[src/rtl/mux_scan_sequencer_if.sv]
// mux_scan_sequencer_if
//  Bundles the signals between the scan sequencer, its requester and the
//  4-to-1 mux it drives. clk and rst are plain module ports and are not
//  part of this interface.
//  Signals:
//   start       requester -> sequencer   scan request
//   continuous  requester -> sequencer   restart after each completed scan
//   ch_mask     requester -> sequencer   channel enables, bit i = mux input Ai
//   f_in        mux       -> sequencer   mux output F
//   s1, s0      sequencer -> mux         mux select lines
//   busy        sequencer -> requester   scan in progress (settle or done)
//   done        sequencer -> requester   one-cycle scan-complete pulse
//   data_out    sequencer -> requester   captured F value per channel
//   data_valid  sequencer -> requester   channel captured in the current scan
//  Modports:
//   master  the requester/mux environment side
//   slave   the sequencer side
interface mux_scan_sequencer_if;
  logic       start;
  logic       continuous;
  logic [3:0] ch_mask;
  logic       f_in;
  logic       s1;
  logic       s0;
  logic       busy;
  logic       done;
  logic [3:0] data_out;
  logic [3:0] data_valid;

  modport master (
    output start, continuous, ch_mask, f_in,
    input  s1, s0, busy, done, data_out, data_valid
  );

  modport slave (
    input  start, continuous, ch_mask, f_in,
    output s1, s0, busy, done, data_out, data_valid
  );
endinterface

[src/rtl/mux_scan_sequencer.sv]
// mux_scan_sequencer
//  Control stage for a 4-to-1 1-bit mux. Steps the select lines through the
//  enabled channels in ascending order. Each channel is held for SETTLE+1
//  cycles, then the mux output is captured into a 4-bit snapshot. A scan
//  runs once per start, or repeats back to back while continuous is high.
//  Parameters:
//   SETTLE  extra cycles the select is held before sampling f_in (0..15)
//   CNT_W   width of the settle counter; must hold SETTLE
//  Ports:
//   clk  single rising-edge clock
//   rst  synchronous, active-high reset
//   bus  slave side of mux_scan_sequencer_if (handshake, mask, mux I/O, results)
//  All outputs are registered.
module mux_scan_sequencer #(
  parameter int SETTLE = 2,
  parameter int CNT_W  = 4
) (
  input logic                  clk,
  input logic                  rst,
  mux_scan_sequencer_if.slave  bus
);

  typedef enum logic [1:0] {
    ST_IDLE,
    ST_SETTLE,
    ST_DONE
  } state_t;

  state_t           state_q, state_d;
  logic [1:0]       sel_q, sel_d;
  logic [CNT_W-1:0] cnt_q, cnt_d;
  logic [3:0]       mask_q, mask_d;
  logic [3:0]       dout_q, dout_d;
  logic [3:0]       dvalid_q, dvalid_d;
  logic             busy_q, busy_d;
  logic             done_q, done_d;

  logic             launch;
  logic [2:0]       first_pick;
  logic [2:0]       next_pick;

  // Returns {found, index} of the lowest set bit of mask at or above lo.
  // lo may be 4 when the current channel is 3, in which case nothing is found.
  function automatic logic [2:0] pick_channel(input logic [3:0] mask,
                                              input logic [2:0] lo);
    logic [2:0] r;
    r = 3'b000;
    for (int i = 3; i >= 0; i--) begin
      if (mask[i] && (i >= int'(lo))) begin
        r = {1'b1, 2'(i)};
      end
    end
    return r;
  endfunction

  // State and datapath registers; reset wins over everything and discards
  // any partial scan.
  always_ff @(posedge clk) begin
    if (rst) begin
      state_q  <= ST_IDLE;
      sel_q    <= 2'b00;
      cnt_q    <= '0;
      mask_q   <= 4'b0000;
      dout_q   <= 4'b0000;
      dvalid_q <= 4'b0000;
      busy_q   <= 1'b0;
      done_q   <= 1'b0;
    end else begin
      state_q  <= state_d;
      sel_q    <= sel_d;
      cnt_q    <= cnt_d;
      mask_q   <= mask_d;
      dout_q   <= dout_d;
      dvalid_q <= dvalid_d;
      busy_q   <= busy_d;
      done_q   <= done_d;
    end
  end

  // Next-state and next-output logic. A fresh start from IDLE and a
  // continuous restart from DONE share one launch path, so both behave
  // identically, including the empty-mask shortcut straight to DONE.
  always_comb begin
    state_d    = state_q;
    sel_d      = sel_q;
    cnt_d      = cnt_q;
    mask_d     = mask_q;
    dout_d     = dout_q;
    dvalid_d   = dvalid_q;
    launch     = 1'b0;
    first_pick = pick_channel(bus.ch_mask, 3'd0);
    next_pick  = pick_channel(mask_q, {1'b0, sel_q} + 3'd1);

    case (state_q)
      ST_IDLE: begin
        launch = bus.start;
      end
      ST_SETTLE: begin
        if (cnt_q != '0) begin
          cnt_d = cnt_q - CNT_W'(1);
        end else begin
          dout_d[sel_q]   = bus.f_in;
          dvalid_d[sel_q] = 1'b1;
          // Disabled channels are skipped by jumping directly to the next
          // enabled one, so they cost no cycles.
          if (next_pick[2]) begin
            sel_d = next_pick[1:0];
            cnt_d = CNT_W'(SETTLE);
          end else begin
            state_d = ST_DONE;
          end
        end
      end
      ST_DONE: begin
        if (bus.continuous) begin
          launch = 1'b1;
        end else begin
          state_d = ST_IDLE;
        end
      end
      default: begin
        state_d = ST_IDLE;
      end
    endcase

    if (launch) begin
      if (bus.ch_mask != 4'b0000) begin
        mask_d   = bus.ch_mask;
        dvalid_d = 4'b0000;
        sel_d    = first_pick[1:0];
        cnt_d    = CNT_W'(SETTLE);
        state_d  = ST_SETTLE;
      end else begin
        state_d  = ST_DONE;
      end
    end

    busy_d = (state_d != ST_IDLE);
    done_d = (state_d == ST_DONE);
  end

  assign bus.s1         = sel_q[1];
  assign bus.s0         = sel_q[0];
  assign bus.busy       = busy_q;
  assign bus.done       = done_q;
  assign bus.data_out   = dout_q;
  assign bus.data_valid = dvalid_q;

endmodule
[src/flat_wrapper.sv]
// flat-port wrapper written by rule: the top's interface ports become plain ports
module mux_scan_sequencer_flat 
#(
  parameter int SETTLE = 2,
  parameter int CNT_W  = 4
)
  (clk, rst, bus_start, bus_continuous, bus_ch_mask, bus_f_in, bus_s1, bus_s0, bus_busy, bus_done, bus_data_out, bus_data_valid);
  mux_scan_sequencer_if bus_i ();
  input logic clk;
  input logic rst;
  input wire logic [$bits(bus_i.start)-1:0] bus_start;
  input wire logic [$bits(bus_i.continuous)-1:0] bus_continuous;
  input wire logic [$bits(bus_i.ch_mask)-1:0] bus_ch_mask;
  input wire logic [$bits(bus_i.f_in)-1:0] bus_f_in;
  output wire logic [$bits(bus_i.s1)-1:0] bus_s1;
  output wire logic [$bits(bus_i.s0)-1:0] bus_s0;
  output wire logic [$bits(bus_i.busy)-1:0] bus_busy;
  output wire logic [$bits(bus_i.done)-1:0] bus_done;
  output wire logic [$bits(bus_i.data_out)-1:0] bus_data_out;
  output wire logic [$bits(bus_i.data_valid)-1:0] bus_data_valid;
  assign bus_i.start = bus_start;
  assign bus_i.continuous = bus_continuous;
  assign bus_i.ch_mask = bus_ch_mask;
  assign bus_i.f_in = bus_f_in;
  assign bus_s1 = bus_i.s1;
  assign bus_s0 = bus_i.s0;
  assign bus_busy = bus_i.busy;
  assign bus_done = bus_i.done;
  assign bus_data_out = bus_i.data_out;
  assign bus_data_valid = bus_i.data_valid;
  mux_scan_sequencer #(.SETTLE(SETTLE), .CNT_W(CNT_W)) u_core (.clk(clk), .rst(rst), .bus(bus_i));
endmodule
[config.mk]
export PLATFORM = ihp-sg13g2
export DESIGN_NAME = mux_scan_sequencer_flat
export DESIGN_NICKNAME = d
export VERILOG_FILES = /design/src/rtl/mux_scan_sequencer_if.sv /design/src/rtl/mux_scan_sequencer.sv /design/src/flat_wrapper.sv
export SDC_FILE = /design/constraint.sdc
export NUM_CORES = 1
export LEC_CHECK = 0
export ABC_AREA = 1
export BUFFER_PORTS_ARGS = -buffer_cell sg13g2_buf_4
export CORE_AREA = 25 25 88 91
export CTS_BUF_LIST = sg13g2_buf_8 sg13g2_buf_16
export CTS_CLUSTER_SIZE = 8
export DETAILED_ROUTE_END_ITERATION = 10
export DIE_AREA = 0 0 113 116
export PLACE_DENSITY = 0.71
export SLEW_MARGIN = 20
export SYNTH_ARGS = -nofsm -noshare
export SYNTH_HDL_FRONTEND = slang
export SYNTH_SLANG_ARGS = --single-unit
[constraint.sdc]
create_clock -name clk -period 1.27 [get_ports clk]
set_clock_uncertainty 0.2 [all_clocks]
set_input_delay 0.254 -clock clk [delete_from_list [all_inputs] [get_ports clk]]
set_output_delay 0.254 -clock clk [all_outputs]
set_load 0.02 [all_outputs]
==> out/metrics.cfg, run 1 <==
[worst_hold_path]
hold_class = in2reg
hp-start = rst

[routing]
ant_nets = 0
route.detailed.drc = 0
firstDrtPassIters = 4
vias_per_cell = 4.99
vias = 883
drt_iter0_markers = 52
wl_um = 3400
wire_per_inst_um = 19.2

[worst_setup_path]
startpoint = u_core.cnt_q[0]
critPathLaunchType = flop
path_common_cell = nand2_1
cp-end-kind = flop
r2r_start = u_core.cnt_q[0]
arrival_ns = 1.02
cpLargestDelayFamily = simple AND/OR/NAND/NOR gates
crit_buf_inv = 1
crit_required_ns = 1.08
cp_cell_sequence = nor2_1, nand2_2, nor2b_2, buf_1, nand2_1, nand2_1, nand2_1, nand2_1, nand2_1
path_max_fanout = 4
crit_type = reg2reg
critPathSlowestCell = dfrbpq_1
critPathMaxStageDelay_ns = 0.19

[die]
die_h_um = 116
initial_core_util = 0.454
coreArea_um2 = 4010
dieArea_um2 = 13100
fp.dieW_um = 113
io_pins = 21
rows = 17
taps = 0

[power_and_ir_drop]
ir_drop_mv = 7.86
swShare = 0.187
p_sw_mw = 0.295
seqPwrFrac = 0.586
powerDensity_nw_per_um2 = 650
power_frac_clock = 0.282
p_leak_nw = 113
p_int_mw = 1.28
power.share.combinational = 0.132
finalPower_mw = 1.58

[cells_and_area]
nets = 188
syn2layout_area_growth_pct = 33.4
final_cell_area_um2 = 2430
fillerInstances = 222
mostFrequentLayoutCells = nand2_1 (23), buf_4 (20), dfrbpq_1 (20), tiehi (20)
diodes = 0
final_cells = 177
drive_above_1_share = 0.198
final_common_cell = nand2_1
multi_input_area_um2 = 715
regArea_um2 = 980
final_util = 0.605

[sta]
finalSetupViolCount = 0
fmax_mhz = 830
tightestPinTransition_ns = 0.250
hold_viol = 0
period_share = 0.949
fin_hold_ws_ns = 0.0699
worst_slack_ns = 0.0647
max_slew_margin = 0.900
setup_tns_ns = 0
drv_fanout = 0
period_needed_ns = 1.21
maxSlewViolCount = 0
rsz0062_at_grt = false

[placement]
place_area_um2 = 2290
pre_cts_ws_ns = -0.00231
dp_cells = 169
port_buffers = 20
globalplace.congestion = 0.496
hpwl_um = 2890

[synth]
synth_top_area_cell = dfrbpq_1
synth_top_area_share = 0.538
synth_mux_area_frac = 0
ys_types = 19
synth_xor_area_frac = 0.00798
yosys_warnings = 1
synthTopCellsByArea = dfrbpq_1 (54%), nand2_1 (9.2%), nor2_1 (6.8%)
ys_ff_latch = 20
synth_comb_area_leader = simple AND/OR/NAND/NOR gates
synth-compound-area-share = 0.0847
ys_seq_area_frac = 0.538
avgSynthCellArea_um2 = 14.6
syn_area_um2 = 1820
synth-simple-area-share = 0.300
synth_cells = 125

[run]
cap_viol_max_count = 0

[clock_tree]
insertion_delay_ns = 0.14
ctsHoldBuffers = 0
cts_tree = done
path_clk_slew_ns = 0.03
clk_path_buf_depth = 2
cts_max_level = 2
cts.sinks = 20
root_buffer = buf_8
cts_inserted_buffers = 5

[global_routing]
grt_overflow = 0
grt_pass1_wl_um = 5660
grt_use_total = 0.0397
first_global_vias = 955
antenna_found_initial = 0
grt_max_degree = 9

[outcome]
status = complete, no violations

-- worst paths after layout --
check,to,slack [ns],depth (start not counted)
setup / recovery,u_core.sel_q[0],0.06,9
hold / removal,u_core.mask_q[3],0.07,2
setup reg to reg,u_core.sel_q[0],0.06,9
hold reg to reg,u_core.cnt_q[3],0.09,2
-- routing by layer --
metal	up-vias	global-route usage	routed length, um
Metal1	497	-	-
Metal4	0	0	89
Metal2	365	0.0967	1780
Metal3	21	0.0649	1530
Metal5	-	0	0
-- flip-flops by register name (all words and copies together), names as in the netlist --
register and flops:
u_core.sel_q 2, u_core.cnt_q 4, u_core.bus.data_out 4, u_core.bus.busy 1
u_core.state_q 2, u_core.bus.data_valid 4, u_core.mask_q 3
-- kinds of logic after synthesis --
group,Yosys count
AND/OR/NAND/NOR,66
flip-flops,20
buffers and inverters,20
AO/OA/AOI/OAI,17
XOR/XNOR,1
other,1
-- timing repair --
action	CTS	global route
setup endpoints to repair	0	1
setup buffers	0	3
resized for setup	0	0
-- layout make-up --
type	count	area share
Tie cell	20	0.0598
Sequential cell	20	0.404
Clock buffer	5	0.0486
Inverter	20	0.0486
Multi-Input combinational cell	84	0.294
Timing Repair Buffer	28	0.145
-- Yosys cell counts --
| library cell | n |
|---|---|
| nand2_1 | 23 |
| nor3_1 | 3 |
| xnor2_1 | 1 |
| inv_2 | 2 |
| nand3_1 | 9 |
| inv_4 | 1 |
| nor2b_1 | 4 |
| nand2_2 | 2 |
| dfrbpq_1 | 20 |
| nand4_1 | 3 |
| nand2b_1 | 2 |
| nor2_2 | 1 |
| a21oi_1 | 11 |
| tiehi | 1 |
| nor2_1 | 17 |
| inv_1 | 17 |
| o21ai_1 | 6 |
| nand2b_2 | 1 |
| nor2b_2 | 1 |
-- power groups by stage --
| stage | clock network [mW] | registers, mW | logic (mW) |
|---|---|---|---|
| after floorplan | 0 | 0.940 | 0.109 |
| after global placement | 0 | 0.931 | 0.195 |
| after detailed placement | 0 | 0.932 | 0.202 |
| after CTS | 0.454 | 0.925 | 0.203 |
| after global routing | 0.483 | 0.928 | 0.235 |
| final | 0.445 | 0.925 | 0.208 |
Power figures use the tool's default switching activity.
==> inputs of run 2 (changes only) <==
--- a/config.mk
+++ b/config.mk
@@ -7,12 +7,12 @@
 export LEC_CHECK = 0
 export ABC_AREA = 1
 export BUFFER_PORTS_ARGS = -buffer_cell sg13g2_buf_4
-export CORE_AREA = 25 25 88 91
+export CORE_MARGIN = 20
+export CORE_UTILIZATION = 24
 export CTS_BUF_LIST = sg13g2_buf_8 sg13g2_buf_16
 export CTS_CLUSTER_SIZE = 8
 export DETAILED_ROUTE_END_ITERATION = 10
-export DIE_AREA = 0 0 113 116
-export PLACE_DENSITY = 0.71
+export PLACE_DENSITY = 0.41
 export SLEW_MARGIN = 20
 export SYNTH_ARGS = -nofsm -noshare
 export SYNTH_HDL_FRONTEND = slang
==> run 2 against run 1 <==
Combinational power about the same. Final cell count decreased by 0.56%. Sequential share of layout area decreased by 0.24 points. Critical path depth decreased by 1. Non-clock buffer count decreased by 1. Global-route usage decreased by 0.66 points. Design area increased by 0.60%. Wire length increased by 2.7%. First-iteration DRC count decreased by 13%. Highest routed layer is now Metal3.
==> out/metrics.cfg, run 2 (synthesis results as in run 1) <==
[clock_tree]
ctsHoldBuffers = 0  ; unchanged
path_clk_slew_ns = 0.03  ; about the same
cts_inserted_buffers = 5  ; unchanged
cts_max_level = 2  ; unchanged
clk_path_buf_depth = 2  ; unchanged
root_buffer = buf_8
cts_tree = done
cts.sinks = 20  ; unchanged
insertion_delay_ns = 0.14  ; about the same

[sta]
worst_slack_ns = 0.0876  ; +0.0229 ns
fin_hold_ws_ns = 0.0670  ; -0.00296 ns
finalSetupViolCount = 0  ; unchanged
max_slew_margin = 0.943  ; +0.0427
hold_viol = 0  ; unchanged
maxSlewViolCount = 0  ; unchanged
period_needed_ns = 1.18  ; -0.0229 ns
fmax_mhz = 846  ; +1.9%
drv_fanout = 0  ; unchanged
period_share = 0.931  ; -0.0180
setup_tns_ns = 0  ; unchanged
tightestPinTransition_ns = 0.143  ; -0.107 ns

[worst_setup_path]
cp-end-kind = flop
r2r_start = u_core.state_q[0]
arrival_ns = 1.00  ; -0.02 ns
crit_type = reg2reg
path_max_fanout = 7  ; +3
r2r_slack_ns = 0.09  ; +0.02 ns
r2r_cells = 8  ; -1
critPathLaunchType = flop
r2r_end = u_core.bus.data_out[0]
crit_required_ns = 1.09  ; about the same

[placement]
globalplace.congestion = 0.470  ; -5.3%
dp_cells = 170  ; +0.59%
hpwl_um = 2880  ; -0.30%
pre_cts_ws_ns = -0.0145  ; -0.0122 ns
port_buffers = 20  ; unchanged
place_area_um2 = 2300  ; +0.56%

[die]
taps = 0  ; unchanged
rows = 22  ; +5
dieArea_um2 = 16100  ; +23%
die_h_um = 127  ; +9.6%
coreArea_um2 = 7220  ; +80%
initial_core_util = 0.252  ; -0.202
io_pins = 21  ; unchanged
fp.dieW_um = 127  ; +12%

[power_and_ir_drop]
powerDensity_nw_per_um2 = 651  ; +0.12%
ir_drop_mv = 3.08  ; -61%
p_sw_mw = 0.303  ; +3.0%
finalPower_mw = 1.59  ; +0.72%
power.share.combinational = 0.132  ; about the same
swShare = 0.191  ; +0.00418
seqPwrFrac = 0.582  ; -0.004
power_frac_clock = 0.287  ; +0.005
p_int_mw = 1.29  ; +0.18%
p_leak_nw = 307  ; +170%

[routing]
wire_per_inst_um = 19.8  ; +3.3%
route.detailed.drc = 0  ; unchanged
ant_nets = 0  ; unchanged
drt_iter0_markers = 45  ; -13%
firstDrtPassIters = 3  ; -1
vias = 850  ; -3.7%
vias_per_cell = 4.83  ; -3.2%
wl_um = 3490  ; +2.7%

[run]
cap_viol_max_count = 0  ; unchanged

[cells_and_area]
fillerInstances = 496  ; +120%
final_cells = 176  ; -0.56%
nets = 187  ; -0.53%
drive_above_1_share = 0.210  ; +0.0125
syn2layout_area_growth_pct = 34.2
final_cell_area_um2 = 2440  ; +0.60%
multi_input_area_um2 = 726  ; +1.5%
final_util = 0.338  ; -0.267
mostFrequentLayoutCells = nand2_1 (23), buf_4 (22), dfrbpq_1 (20), tiehi (20), inv_1 (17)
final_common_cell = nand2_1
regArea_um2 = 980  ; unchanged
diodes = 0  ; unchanged

[global_routing]
grt_use_total = 0.0330  ; -0.00664
grt_max_degree = 9  ; unchanged
first_global_vias = 930  ; -2.6%
grt_overflow = 0  ; unchanged
grt_pass1_wl_um = 5530  ; -2.3%
antenna_found_initial = 0  ; unchanged

[worst_hold_path]
min_delay_path_depth = 2  ; unchanged
hold_class = in2reg
hp-start = rst
hold-path-endpoint = u_core.state_q[0]

[outcome]
status = complete, no violations

==> run 2: what timing repair did <==
item / in CTS / in global routing
gates resized for setup: 0 / 2
setup endpoints to repair: 0 / 2
setup buffers: 0 / 1
==> run 2: final cells by class <==
class | instances | share of cell area
sequential | 20 | 0.401
multi-input combinational | 84 | 0.297
timing repair buffer | 27 | 0.146
tie | 20 | 0.0594
clock buffer | 5 | 0.0483
inverter | 20 | 0.0483
==> run 2: critical path, stage by stage, from the launching register on <==
cell and delay, ns:
dfrbpq_1 0.20, inv_4 0.03, nor2_2 0.08, nor2b_2 0.19, nand3_1 0.13, buf_4 0.11, nand2b_2 0.03, nand2_2 0.04
nor2_1 0.05
==> run 2: power by group through the flow <==
stage | Combinational [mW] | Sequential [mW] | Clock, mW
after floorplan | 0.109 | 0.940 | 0
after global placement | 0.206 | 0.931 | 0
after detailed placement | 0.205 | 0.932 | 0
after CTS | 0.206 | 0.924 | 0.473
after global routing | 0.238 | 0.928 | 0.494
final | 0.209 | 0.924 | 0.456
==> run 2: worst max path at each step <==
stage	to	start	slack [ns]	depth (start not counted)
finish	u_core.bus.data_out[0]	u_core.state_q[0]	0.09	8
global route	u_core.bus.data_out[0]	u_core.state_q[1]	-0.02	7
CTS	u_core.bus.data_out[0]	u_core.cnt_q[0]	0.07	7
detailed placement	u_core.cnt_q[3]	bus_ch_mask[3]	-0.01	9
global placement	u_core.bus.data_valid[0]	bus_ch_mask[3]	0.04	9
floorplan	u_core.bus.data_out[0]	u_core.state_q[1]	0.14	6
==> run 2: metal layers <==
layer / vias up / share of wire / wire length, um / track usage
Metal4: 0 / 0 / 0 / 0
Metal3: 0 / 0.44 / 1520 / 0.0553
Metal1: 493 / - / - / -
Metal5: - / 0 / 0 / 0
Metal2: 357 / 0.56 / 1970 / 0.0798
==> inputs of run 3 (changes only) <==
==> constraint.sdc (replaced) <==
create_clock -name clk -period 1.5 [get_ports clk]
set_clock_uncertainty 0.2 [all_clocks]
set_input_delay 0.3 -clock clk [delete_from_list [all_inputs] [get_ports clk]]
set_output_delay 0.3 -clock clk [all_outputs]
set_load 0.02 [all_outputs]
==> run 3 against run 2 <==
Design area is 2.2% lower. Maximum frequency shrank 3.5%. Clock-buffer cell count unchanged. Hold slack better by 0.020 ns. Combinational power shrank 21%. Sequential share of layout area is 0.91 points higher. Final cell count decreased by 2.3%. Setup slack improved by 0.19 ns. First-iteration DRC count shrank 36%. Largest cell class unchanged. Non-clock buffer count shrank 4. Die area unchanged.
==> out/metrics.cfg, run 3 (synthesis results as in run 1) <==
[outcome]
status = complete, no violations

[cells_and_area]
syn2layout_area_growth_pct = 31.2
final_common_cell = nand2_1
final_util = 0.330  ; -0.00753
final_cell_area_um2 = 2390  ; -2.2%
nets = 183  ; -2.1%
diodes = 0  ; unchanged
drive_above_1_share = 0.192  ; -0.0184
final_cells = 172  ; -2.3%
mostFrequentLayoutCells = nand2_1 (23), buf_4 (20), dfrbpq_1 (20), tiehi (20)

[clock_tree]
clk_path_buf_depth = 2  ; unchanged
path_clk_slew_ns = 0.02  ; about the same
cts_resized = 0  ; unchanged
cts_inserted_buffers = 5  ; unchanged
insertion_delay_ns = 0.14  ; about the same
ctsHoldBuffers = 0  ; unchanged
postCtsSetupRepairBufs = 0  ; unchanged
cts_tree = done
cts_max_level = 2  ; unchanged
cts.sinks = 20  ; unchanged
root_buffer = buf_8

[global_routing]
grt_pass1_wl_um = 5560  ; +0.52%
first_global_vias = 898  ; -3.4%
grt_use_total = 0.0329  ; -0.000191
antenna_found_initial = 0  ; unchanged
grt_max_degree = 9  ; unchanged
grt_overflow = 0  ; unchanged

[placement]
place_area_um2 = 2270  ; -1.3%
port_buffers = 20  ; unchanged
pre_cts_ws_ns = 0.110  ; +0.124 ns
globalplace.congestion = 0.469  ; -0.15%
dp_cells = 167  ; -1.8%
hpwl_um = 2840  ; -1.4%

[sta]
fmax_mhz = 816  ; -3.5%
hold_viol = 0  ; unchanged
drv_fanout = 0  ; unchanged
finalSetupViolCount = 0  ; unchanged
tightestPinTransition_ns = 0.223  ; +0.0793 ns
worst_slack_ns = 0.274  ; +0.187 ns
rsz0062_at_grt = false
maxSlewViolCount = 0  ; unchanged
setup_tns_ns = 0  ; unchanged
period_needed_ns = 1.23  ; +0.0434 ns
max_slew_margin = 0.911  ; -0.0316
period_share = 0.817  ; -0.114
fin_hold_ws_ns = 0.0867  ; +0.0198 ns

[worst_setup_path]
cp-end-kind = flop
critPathLaunchType = flop
path_max_fanout = 7  ; unchanged
crit_type = reg2reg
arrival_ns = 1.04  ; +0.04 ns
crit_required_ns = 1.32  ; +0.23 ns

[routing]
vias = 866  ; +1.9%
firstDrtPassIters = 4  ; +1
wl_metal4_um = 59  ; +59 um
wire_per_inst_um = 20.0  ; +0.80%
drt_iter0_markers = 29  ; -36%
metal2_length_um = 1900  ; -3.7%
wl_um = 3440  ; -1.5%
route.detailed.drc = 0  ; unchanged
vias_per_cell = 5.03  ; +4.3%
metal3_wirelength_um = 1480  ; -2.5%
ant_nets = 0  ; unchanged

[die]
fp.dieW_um = 127  ; unchanged
coreArea_um2 = 7220  ; unchanged
die_h_um = 127  ; unchanged
dieArea_um2 = 16100  ; unchanged
initial_core_util = 0.252  ; unchanged
rows = 22  ; unchanged
taps = 0  ; unchanged
io_pins = 21  ; unchanged

[power_and_ir_drop]
finalPower_mw = 1.33  ; -16%
powerDensity_nw_per_um2 = 556  ; -15%
p_leak_nw = 308  ; +0.32%
ir_drop_mv = 5.98  ; +94%

[run]
cap_viol_max_count = 0  ; unchanged

[worst_hold_path]
hold_class = reg2reg

[run 3: cell types whose count changed in the layout (fill, tap and decap cells not counted), sizes merged]
| cell | delta |
|---|---|
| buf | -4 |
[run 3: worst paths after layout]
check / from / slack [ns] / end / cells after the start
setup reg to reg: u_core.state_q[1] / 0.27 / u_core.bus.data_out[0] / 6
hold reg to reg: u_core.cnt_q[3] / 0.09 / u_core.cnt_q[3] / 2
setup / recovery: u_core.state_q[1] / 0.27 / u_core.bus.data_out[0] / 6
hold / removal: u_core.cnt_q[3] / 0.09 / u_core.cnt_q[3] / 2
[run 3: worst max-delay path: stages (launching register included)]
cell	delay, ns
dfrbpq_1	0.21
nor2_2	0.14
nor2b_2	0.21
nand3_1	0.20
nand2b_2	0.06
nand2_2	0.04
nor2_1	0.05
[run 3: power by group]
part / switching [mW] / total, mW / internal [mW]
clock: 0.133 / 0.379 / 0.245
sequential: 0.0170 / 0.784 / 0.767
combinational: 0.0973 / 0.165 / 0.0680
[run 3: layout make-up]
class	instances	area (um^2)
Clock buffer	5	118
Fill cell	503	4840
Inverter	20	118
Multi-Input combinational cell	84	715
Sequential cell	20	980
Tie cell	20	145
Timing Repair Buffer	23	312
[run 3: metal layers]
layer   global-route usage  vias to the layer above  share of wire
Metal3              0.0526                       16           0.43
Metal5                   0                        -              0
Metal4                   0                        0          0.017
Metal2              0.0825                      361           0.55
Metal1                   -                      489              -
